## src/rtl/uart_tx_arbiter.sv

```systemverilog
// Shares one UART transmitter among NREQ byte requesters. Arbitration is round-robin,
// a packet owner is locked until its last byte, and an idle owner loses the lock after a timeout.
module uart_tx_arbiter #(
    parameter int unsigned NREQ    = 4,
    parameter int unsigned TIMEOUT = 1000,
    parameter int unsigned MIN_GAP = 2
) (
    input  logic              pll_clk,
    input  logic              rst_n,
    input  logic [NREQ-1:0]   req,
    input  logic [8*NREQ-1:0] req_data,
    input  logic [NREQ-1:0]   req_last,
    output logic [NREQ-1:0]   req_ack,
    input  logic              uart_tx_ready,
    output logic              uart_tx_start,
    output logic [7:0]        uart_tx_data_in,
    output logic [2:0]        grant_id,
    output logic              locked,
    output logic              timeout
);
    localparam int unsigned IDX_W = $clog2(NREQ);
    localparam int unsigned TO_W  = $clog2(TIMEOUT + 1);
    localparam int unsigned GAP_W = $clog2(MIN_GAP + 1);

    typedef enum logic {
        IDLE = 1'b0,
        GAP  = 1'b1
    } state_t;

    state_t           state, state_d;
    logic [GAP_W-1:0] gap_cnt, gap_cnt_d;
    logic [TO_W-1:0]  idle_cnt, idle_cnt_d;
    logic [IDX_W-1:0] ptr, ptr_d;
    logic [IDX_W-1:0] owner, owner_d;
    logic             locked_d;
    logic             timeout_d;
    logic             start_d;
    logic [NREQ-1:0]  ack_d;
    logic [7:0]       data_d;
    logic [2:0]       gid_d;

    logic [IDX_W-1:0] sel_idx;
    logic             sel_valid;
    logic [7:0]       sel_data;
    logic [IDX_W:0]   cand;

    function automatic logic [IDX_W-1:0] next_idx(input logic [IDX_W-1:0] i);
        return (i == IDX_W'(NREQ - 1)) ? '0 : i + IDX_W'(1);
    endfunction

    // Candidate selection: the owner when locked, else first requester at or after ptr.
    always_comb begin
        sel_valid = 1'b0;
        sel_idx   = '0;
        cand      = '0;
        if (locked) begin
            sel_idx   = owner;
            sel_valid = req[owner];
        end else begin
            for (int k = NREQ - 1; k >= 0; k--) begin
                cand = (IDX_W+1)'(ptr) + (IDX_W+1)'(k);
                if (cand >= (IDX_W+1)'(NREQ)) begin
                    cand = cand - (IDX_W+1)'(NREQ);
                end
                if (req[cand[IDX_W-1:0]]) begin
                    sel_valid = 1'b1;
                    sel_idx   = cand[IDX_W-1:0];
                end
            end
        end
    end

    always_comb begin
        sel_data = 8'h00;
        for (int i = 0; i < NREQ; i++) begin
            if (sel_idx == IDX_W'(i)) begin
                sel_data = req_data[8*i +: 8];
            end
        end
    end

    // Next-state and next-output logic.
    always_comb begin
        state_d    = state;
        gap_cnt_d  = gap_cnt;
        idle_cnt_d = idle_cnt;
        ptr_d      = ptr;
        owner_d    = owner;
        locked_d   = locked;
        timeout_d  = 1'b0;
        start_d    = 1'b0;
        ack_d      = '0;
        data_d     = uart_tx_data_in;
        gid_d      = grant_id;

        case (state)
            IDLE: begin
                if (sel_valid && uart_tx_ready) begin
                    start_d    = 1'b1;
                    ack_d      = NREQ'(1) << sel_idx;
                    data_d     = sel_data;
                    gid_d      = 3'(sel_idx);
                    state_d    = GAP;
                    gap_cnt_d  = '0;
                    idle_cnt_d = '0;
                    if (req_last[sel_idx]) begin
                        locked_d = 1'b0;
                        ptr_d    = next_idx(sel_idx);
                    end else begin
                        locked_d = 1'b1;
                        owner_d  = sel_idx;
                    end
                end else if (locked && !req[owner]) begin
                    // Owner is idle mid-packet; revoke the lock once the budget is spent.
                    if (idle_cnt == TO_W'(TIMEOUT - 1)) begin
                        locked_d   = 1'b0;
                        timeout_d  = 1'b1;
                        ptr_d      = next_idx(owner);
                        idle_cnt_d = '0;
                    end else begin
                        idle_cnt_d = idle_cnt + TO_W'(1);
                    end
                end
            end
            GAP: begin
                if (gap_cnt == GAP_W'(MIN_GAP - 1)) begin
                    state_d   = IDLE;
                    gap_cnt_d = '0;
                end else begin
                    gap_cnt_d = gap_cnt + GAP_W'(1);
                end
            end
            default: state_d = IDLE;
        endcase
    end

    always_ff @(posedge pll_clk) begin
        if (!rst_n) begin
            state           <= IDLE;
            gap_cnt         <= '0;
            idle_cnt        <= '0;
            ptr             <= '0;
            owner           <= '0;
            locked          <= 1'b0;
            timeout         <= 1'b0;
            uart_tx_start   <= 1'b0;
            req_ack         <= '0;
            uart_tx_data_in <= 8'h00;
            grant_id        <= 3'd0;
        end else begin
            state           <= state_d;
            gap_cnt         <= gap_cnt_d;
            idle_cnt        <= idle_cnt_d;
            ptr             <= ptr_d;
            owner           <= owner_d;
            locked          <= locked_d;
            timeout         <= timeout_d;
            uart_tx_start   <= start_d;
            req_ack         <= ack_d;
            uart_tx_data_in <= data_d;
            grant_id        <= gid_d;
        end
    end
endmodule

```

## config.mk

```make
export PLATFORM = asap7
export DESIGN_NAME = uart_tx_arbiter
export DESIGN_NICKNAME = d
export VERILOG_FILES = /design/src/rtl/uart_tx_arbiter.sv
export SDC_FILE = /design/constraint.sdc
export NUM_CORES = 1
export LEC_CHECK = 0
export BUFFER_PORTS_ARGS = -buffer_cell BUFx4_ASAP7_75t_R
export CAP_MARGIN = 20
export CORE_UTILIZATION = 40
export CORNER = TC
export DETAILED_ROUTE_END_ITERATION = 12
export MAX_ROUTING_LAYER = M5
export PLACE_DENSITY = 0.62
export REMOVE_ABC_BUFFERS = 1
export SLEW_MARGIN = 0
export SYNTH_ARGS = -nofsm -noshare
export SYNTH_HDL_FRONTEND = slang
export SYNTH_SLANG_ARGS = --single-unit
```

## constraint.sdc

```tcl
# times in ps, capacitances in fF
create_clock -name pll_clk -period 560 [get_ports pll_clk]
set_input_delay 84 -clock pll_clk [delete_from_list [all_inputs] [get_ports pll_clk]]
set_output_delay 84 -clock pll_clk [all_outputs]
set_load 0.5 [all_outputs]
```

== Word-level counts from Yosys, hierarchy flattened ==
Index checks and enable logic that the tools add are counted.
Word-level totals
  register bits: 34
  input port bits: 43
  output and inout port bits: 18
  logic and storage cells: 114
Cells by class
  add/sub/neg operators: 11
  order comparisons: 10
  equality and inequality tests: 8
  shift-type cells: 1
  mux-type cells: 54
  bitwise logic cells: 5
  reductions and logical operators: 14
Operators by type and width (number)
  2-bit two-way mux: 21
  8-bit two-way mux: 4
  10-bit two-way mux: 3
  2-bit by 3-bit less-than comparator with 1-bit output (second input constant): 6
  1-bit two-way mux: 18
  1-bit binary-select mux with 2-bit select: 6
  10-bit by 1-bit adder with 10-bit output (second input constant): 1
  10-bit == test (second input constant): 1
  3-bit greater-or-equal comparator (second input constant): 3
  2-bit by 1-bit subtractor with 2-bit output (second input constant): 4
  2-bit by 1-bit adder with 2-bit output (second input constant): 3
  2-bit by 2-bit adder with 3-bit output (second input constant): 2
  2-bit == test (second input constant): 3
  3-bit AND reduction: 2
  1-bit NOT: 5
  2-bit by 1-bit == test with 1-bit output (second input constant): 2
  2-bit one-hot mux with 2 select lines: 1
  2-bit AND reduction: 2
  4-bit AND reduction: 1
  2-bit nonzero test: 2
  4-bit OR reduction: 1
  1-bit by 2-bit left shift with 4-bit output (first input constant): 1
  2-bit by 1-bit adder with 3-bit output (second input constant): 1
  2-bit by 3-bit greater-or-equal comparator with 1-bit output (second input constant): 1
  other kinds (8): 9

== Logic depth before layout (Yosys ltp) ==
Gate-level depths: netlist of run 1.
  word-level depth: 16
  gate-level depth with buffers: 9

== Least setup slack after synthesis of run 1 ==
No wires, ideal clock.
  path type: in2reg
  start: input req[2]
  end: register owner[0]
  data arrival time: 323.2 ps
  slack: 219.1 ps
  stages: 9
  cells stage by stage: INVx1 -> OA211x2 -> OR5x1 -> BUFx2 -> AND4x1 -> AOI211x1 -> AND3x2 -> AND2x2 -> OA21x2
Between the ends
  word-level cells in the longest chain between the ends: 11
  elaborated cells on any way between the ends: 25
  those cells by class: mux: 22; bitwise: 1; reduce/logical: 2
RTL lines
  start: declaration: RTL line 10  | input logic [NREQ-1:0] req,
  1-bit binary-select mux with 2-bit select: RTL line 65  | if (req[cand[IDX_W-1:0]]) begin
  1-bit two-way mux (not written as such): RTL line 65
  2-bit two-way mux (4 in series): RTL line 65
  2-bit two-way mux: RTL line 56  | if (locked) begin
  1-bit binary-select mux with 2-bit select: RTL line 106  | if (req_last[sel_idx]) begin
  1-bit two-way mux (not written as such): RTL line 106
  1-bit NOT (no source line)
  3-bit AND reduction (no source line)
  end signal: assignment: RTL line 155  | owner <= owner_d;
  end: declaration: RTL line 34  | logic [IDX_W-1:0] owner, owner_d;
Parallel ways exist; a longest one is shown, timed or not. The select of a mux whose other input is x is not followed.
A chain may end at the register's enable or synchronous reset.

== Worst setup path in the final report of run 1 ==
  start: register ptr[1]
  end: register owner[1]
Between the ends
  word-level cells in the longest chain between the ends: 15
  elaborated cells on any way between the ends: 42
  those cells by class: add/sub: 7; order compare: 4; mux: 28; bitwise: 1; reduce/logical: 2
RTL lines
  start: declaration: RTL line 33  | logic [IDX_W-1:0] ptr, ptr_d;
  start signal: assignment: RTL line 154  | ptr <= ptr_d;
  2-bit by 2-bit adder with 3-bit output: RTL line 61  | cand = (IDX_W+1)'(ptr) + (IDX_W+1)'(k);
  3-bit greater-or-equal comparator or 2-bit by 1-bit subtractor with 2-bit output (tied branches): RTL line 62, 63
  2-bit two-way mux: RTL line 62  | if (cand >= (IDX_W+1)'(NREQ)) begin
  2-bit two-way mux: RTL line 56
  1-bit binary-select mux with 2-bit select: RTL line 65
  1-bit two-way mux (not written as such): RTL line 65
  2-bit two-way mux (4 in series): RTL line 65
  2-bit two-way mux: RTL line 56
  1-bit binary-select mux with 2-bit select: RTL line 106
  1-bit two-way mux (not written as such): RTL line 106
  1-bit NOT (no source line)
  3-bit AND reduction (no source line)
Parallel ways exist; a longest one is shown, timed or not. The select of a mux whose other input is x is not followed.

==> results of run 1 <==
## synthesized netlist by cell type (2+ instances only)
cell,instances
AND3x1,20
OA22x2,5
OA21x2,4
OR3x1,6
XOR2x2,4
AO21x1,17
AO221x1,3
DFFHQNx1,34
AND2x2,22
OR5x1,3
AOI21x1,3
BUFx2,9
OAI21x1,6
NAND2x1,10
NOR2x1,6
OA211x2,9
AO32x1,10
OR2x2,9
INVx1,32
AND3x2,3
OA31x2,2
## through the flow
stage	hold slack (ps)	util (%)	setup slack (ps)	cell area (um2)	instances
after floorplan	62.9	-	163	27.3	220
after global placement	63.4	51.8	102	35.1	339
after detailed placement	63.4	51.8	100	35.1	339
after CTS	62.6	52.9	132	35.9	347
after global routing	63.8	52.9	113	35.9	347
final	62.4	52.9	132	35.9	347
## area by class of cell
cell class / instances / area, um2
tap: 60 / 1.75
fill: 373 / 31.9
sequential: 34 / 9.91
clock buffer: 8 / 0.758
tie: 1 / 0.0437
multi-input combinational: 152 / 15.8
inverter: 33 / 1.59
timing repair buffer: 59 / 6.02
## worst register-to-register path, delay by kind of cell, from the launching register on
family / cells / stage delay [ps]
AOI/OAI and AO/OA: 3 / 107
and+or+nand+nor: 4 / 212
buffers and inverters: 1 / 23
DFF: 1 / 78
## path summary, 6_finish.rpt
| path | start | endpoint | slack [ps] | depth (start not counted) |
|---|---|---|---|---|
| worst min register to register | uart_tx_data_in[7]$_SDFFE_PN0P_ | uart_tx_data_in[7]$_SDFFE_PN0P_ | 62 | 2 |
| worst max-delay path | ptr[1]$_SDFFE_PN0P_ | owner[1]$_SDFFE_PN0P_ | 132 | 8 |
| worst max register to register | ptr[1]$_SDFFE_PN0P_ | owner[1]$_SDFFE_PN0P_ | 132 | 8 |
| worst min-delay path | uart_tx_data_in[7]$_SDFFE_PN0P_ | uart_tx_data_in[7]$_SDFFE_PN0P_ | 62 | 2 |
## routing by layer
layer  GRT usage [%]  part of all wire, %
M4              2.14                  7.3
M6                 -                    0
M5              4.07                  9.5
M2              15.2                   40
M3              12.4                   43
M7                 -                    0
## power by group through the flow
| stage | combinational (W) | sequential [W] | clock (W) |
|---|---|---|---|
| 3_3_place_gp | 0.0000608 | 0.0000856 | 0 |
| 2_1_floorplan | 0.0000416 | 0.0000852 | 0 |
| 3_5_place_dp | 0.0000609 | 0.0000856 | 0 |
| 4_1_cts | 0.0000610 | 0.0000823 | 0.0000460 |
| 5_1_grt | 0.0000639 | 0.0000826 | 0.0000481 |
| 6_report | 0.0000610 | 0.0000823 | 0.0000454 |
## cell families (layout without fill, tap and decap cells)
family | Yosys count | after routing | share of synthesized area, %
and+or+nand+nor | 85 | 85 | 27.2
AOI/OAI and AO/OA | 61 | 61 | 24.9
other | 1 | 1 | 0.154
buffers and inverters | 45 | 100 | 9.35
DFF | 34 | 34 | 34.9
xor gates and xnor gates | 6 | 6 | 3.44
## registers in the layout (all words and copies together), names as in the netlist, 2 cells and up
register,count
req_ack,4
idle_cnt,10
ptr,2
grant_id,2
owner,2
uart_tx_data_in,8
gap_cnt,2
==> results.md, run 1 <==
* CTS clk-pin slew, worst paths at roughly 34 ps
* # DRC at 0
* Total Power at 0.000189 W
* Share of cells above drive strength 1 at 45.3%
* # IOs at 61
* Routed Antenna Nets at 0
* Num rows at 30
* Final TNS setup at 0 ps
* CTS resizes at 0
* Drt first pass iters at 3
* Comb pwr share at roughly a third
* Post-CTS setup buffers at 0
* Library cells used by synthesis at 36
* Most common cell after layout, fill and taps aside: BUFx4
* Cell taking the most area after synthesis: DFFHQNx1
* Status: complete, no violations
* Yosys top cell area share at 34.9%
* First-pass GRT wire length at 956 um
* Sw Ratio at 28.8%
* Slowest library cell on the worst path: OR5x1
* Most used DFF post-synth: DFFHQNx1
* Worst-margin pin slew at between 100 and 150 ps
* Drt initial violations at 54
* Die height at 10.4 um
* Clock power share at 24.1%
* Slew Viols, Final at 0
* Critical path class: reg -> reg
* Max_cap viols at 0
* Total grt overflow at 0
* Wire length on M2 at 238 um
* Most frequent cells in the layout: BUFx4, DFFHQNx1, INVx1, AND2x2, AND3x1
* Largest net degree at the start of global routing at 18
* Critical Path AT at around 470 ps
* Worst skew pair latency at 51 ps
* Via count at 2,240
* Num CTS Buffers at 5
* Peak supply drop at 1.13 mV
* Vias/cell at 6.46
* HPWL Detailed at 460 um
* Crit-path max FO at 16
* Synth top area cells: DFFHQNx1, AND2x2, AND3x1
* P_int at 0.000134 W
* Post-synthesis cell count at 232
* Slew Limit Headroom at 60.7%
* Port Buffer Count at 59
* CP Cell Sequence: INVx1 > OA211x2 > OR5x1 > NAND2x1 > AOI211x1 > AND3x2 > NAND2x1 > OA211x2
* Final nets at 329
* Power density over the cells at 5270 mW/mm2
* Max H-tree Level at 2
* GRT Total Usage at 8.93%
* RSZ-0062 raised after global routing: no
* Sequential share of power at a little over two fifths
* Starting Density at between 40% and 50%
* Sequential area share after synthesis at 34.9%
* Startpoint Class: flop
* Switching Power at 0.0000544 W
* Cts hold-fix bufs at 0
* CP Buf/Inv Count at 1
* M4 wire len at roughly 44 um
* Final worst-path cycle share at 76.5%
* Fin. Hold Viols at 0
* GPL Wtd Cong at 0.575
* Vias in the first global route at 2,069
* Max clock buf depth at 2
* Ant diodes at 0
* Synthesized area at 28.4 um2
* DRT Wirelength at 601 um
* Routed wl M3 at 261 um
* Root Driver: BUFx2
* Largest stage delay, worst path at 88 ps
* Clock sinks at 34
* Static leakage power at 33.2 nW
* Syn Area/Cell at about 0.12 um2
* Asr flop ratio synth at 0%
* Crit. End Element: flop
* Die area at about 110 um2
* Synthesized flop and latch total at 34
* Post-route minimum period at 428 ps
* CTS tree: done
* Max Freq at between 2000 and 2500 MHz
* Synth-to-layout area growth at 26.3%
* Worst Skew at just over 5 ps
* DR WL/cell at 1.73 um
* Chip Width at 10.4 um
* Core area at 67.8 um2
* WP data required at approximately 600 ps
* Syn. warnings at 1
* Crit-path leading delay family: simple AND/OR/NAND/NOR gates
* HP Class: reg -> reg
* Final setup violation count at 0
Note: power is estimated with default switching activity, not from simulation.
==> run 2: changes to the inputs <==
clock period = 410 ps   (was 560 ps; I/O delays follow)
==> results.md, run 2 (same netlist as run 1, synthesis figures left out) <==
* Final nets at 334
* Peak supply drop at 1.86 mV
* Multi-input combinational cell area at 15.8 um2
* Final TNS setup at 0 ps
* Max H-tree Level at 2
* Power density over the cells at 7180 mW/mm2
* Critical path class: reg -> reg
* Fillers at around 380
* Drt first pass iters at 3
* Max_cap viols at 0
* Synth-to-layout area growth at 27.8%
* GPL Wtd Cong at 0.601
* Crit-path max FO at 8
* Share of cells above drive strength 1 at 46.2%
* Worst Skew at roughly 5.3 ps
* Routed Antenna Nets at 0
* Reg area at 9.91 um2
* HPWL Detailed at 460 um
* Total grt overflow at 0
* CTS clk-pin slew, worst paths at between 30 and 40 ps
* Vias/cell at 6.14
* Critical Path AT at between 400 and 500 ps
* Port Buffer Count at 59
* Slack of the worst reg-to-reg path at 51 ps
* Via count at between 2,000 and 2,500
* Top Registers: idle_cnt x10, uart_tx_data_in x8, req_ack x4
* Chip Width at between 10 and 15 um
* Final setup violation count at 0
* DRT Wirelength at 586 um
* Non-filler cells, final at 352
* Core area at 67.8 um2
* DR WL/cell at ~1.7 um
* Crit. End Element: flop
* Static leakage power at between 30 and 40 nW
* WP data required at 453 ps
* Ant diodes at 0
* # DRC at 0
* Routed wl M3 at 252 um
* Startpoint Class: flop
* Status: complete, no violations
* HP Class: in -> reg
* Die area at 109 um2
* Max clock buf depth at 2
* First-pass GRT wire length at 954 um
* Slew Limit Headroom at 67.6%
* Max reg flops at 10
* Starting Density at 41.9%
* Placed cells at 344
* Worst skew pair latency at 52 ps
* RSZ-0062 raised after global routing: no
* Largest net degree at the start of global routing at 17
* CTS resizes at 0
* Num CTS Buffers at 5
* Largest Register: idle_cnt
* # IOs at 61
* Root Driver: BUFx2
* Most common cell after layout, fill and taps aside: BUFx4
* Fin. Hold Viols at 0
* Max Freq at 2780 MHz
* Slew Viols, Final at 0
* Cts hold-fix bufs at 0
* CTS tree: done
* Final worst-path cycle share at 87.6%
* Post-CTS setup buffers at 0
* Num rows at 30
* GRT Total Usage at roughly 8.8%
* M4 wire len at 42 um
* Most frequent cells in the layout: BUFx4, DFFHQNx1, INVx1, AND2x2, AND3x1
* Wire length on M2 at 239 um
* Vias in the first global route at 2,068
* Drt initial violations at 48
* Die height at 10.4 um
* Worst-margin pin slew at 104 ps
* Post-route minimum period at roughly 360 ps
* Clock sinks at 34
==> run 2: cell count changes in the layout (fill, tap and decap cells not counted) <==
cell   previous run  this run
BUFx3             0         5
==> run 2: metrics by stage <==
step / setup slack (ps) / util [%] / hold slack (ps) / power, W / cell area [um2]
final: 50.9 / 53.5 / 41.0 / 0.000260 / 36.3
after global placement: 41.2 / 52.4 / 63.0 / 0.000204 / 35.5
after detailed placement: 37.3 / 52.4 / 63.7 / 0.000203 / 35.5
after CTS: 51.9 / 53.5 / 38.9 / 0.000263 / 36.3
after global routing: 41.4 / 53.5 / 38.1 / 0.000270 / 36.3
after floorplan: 18.7 / - / 62.9 / 0.000173 / 27.3
==> run 2: where the power goes <==
group,switching (W),internal [W]
clock network,0.0000325,0.0000294
logic,0.0000374,0.0000491
registers,0.00000436,0.000108
total,0.0000743,0.000186
==> run 2: path summary, 6_finish.rpt <==
| path | from | endpoint | cells past startpoint |
|---|---|---|---|
| min reg2reg | uart_tx_data_in[3]$_SDFFE_PN0P_ | uart_tx_data_in[3]$_SDFFE_PN0P_ | 2 |
| min | rst_n | timeout$_SDFF_PP0_ | 2 |
| max reg2reg | owner[0]$_SDFFE_PN0P_ | idle_cnt[9]$_SDFFE_PN0P_ | 8 |
| max | owner[0]$_SDFFE_PN0P_ | idle_cnt[9]$_SDFFE_PN0P_ | 8 |
==> run 2: per-layer routing <==
metal	track usage [%]	vias up	part of all wire, %
M1	-	918	-
M2	15.2	1086	41
M3	12.2	103	43
M4	2.37	56	7.2
M5	3.65	0	9.0
M6	-	0	0
M7	-	-	0
==> run 2: area by class of cell <==
class / instances / area share [%]
tie: 1 / 0.121
tap: 60 / 4.82
clock buffer: 8 / 2.09
multi-input combinational: 152 / 43.5
sequential: 34 / 27.3
inverter: 33 / 4.38
timing repair buffer: 64 / 17.8
==> run 2: worst max-delay path: stages, from the launching register on <==
cell,delay [ps]
DFFHQNx1,85
NAND2x1,25
OA211x2,29
OA21x2,30
OAI21x1,25
OR4x2,60
OR5x1,57
XNOR2x1,17
AND2x4,20
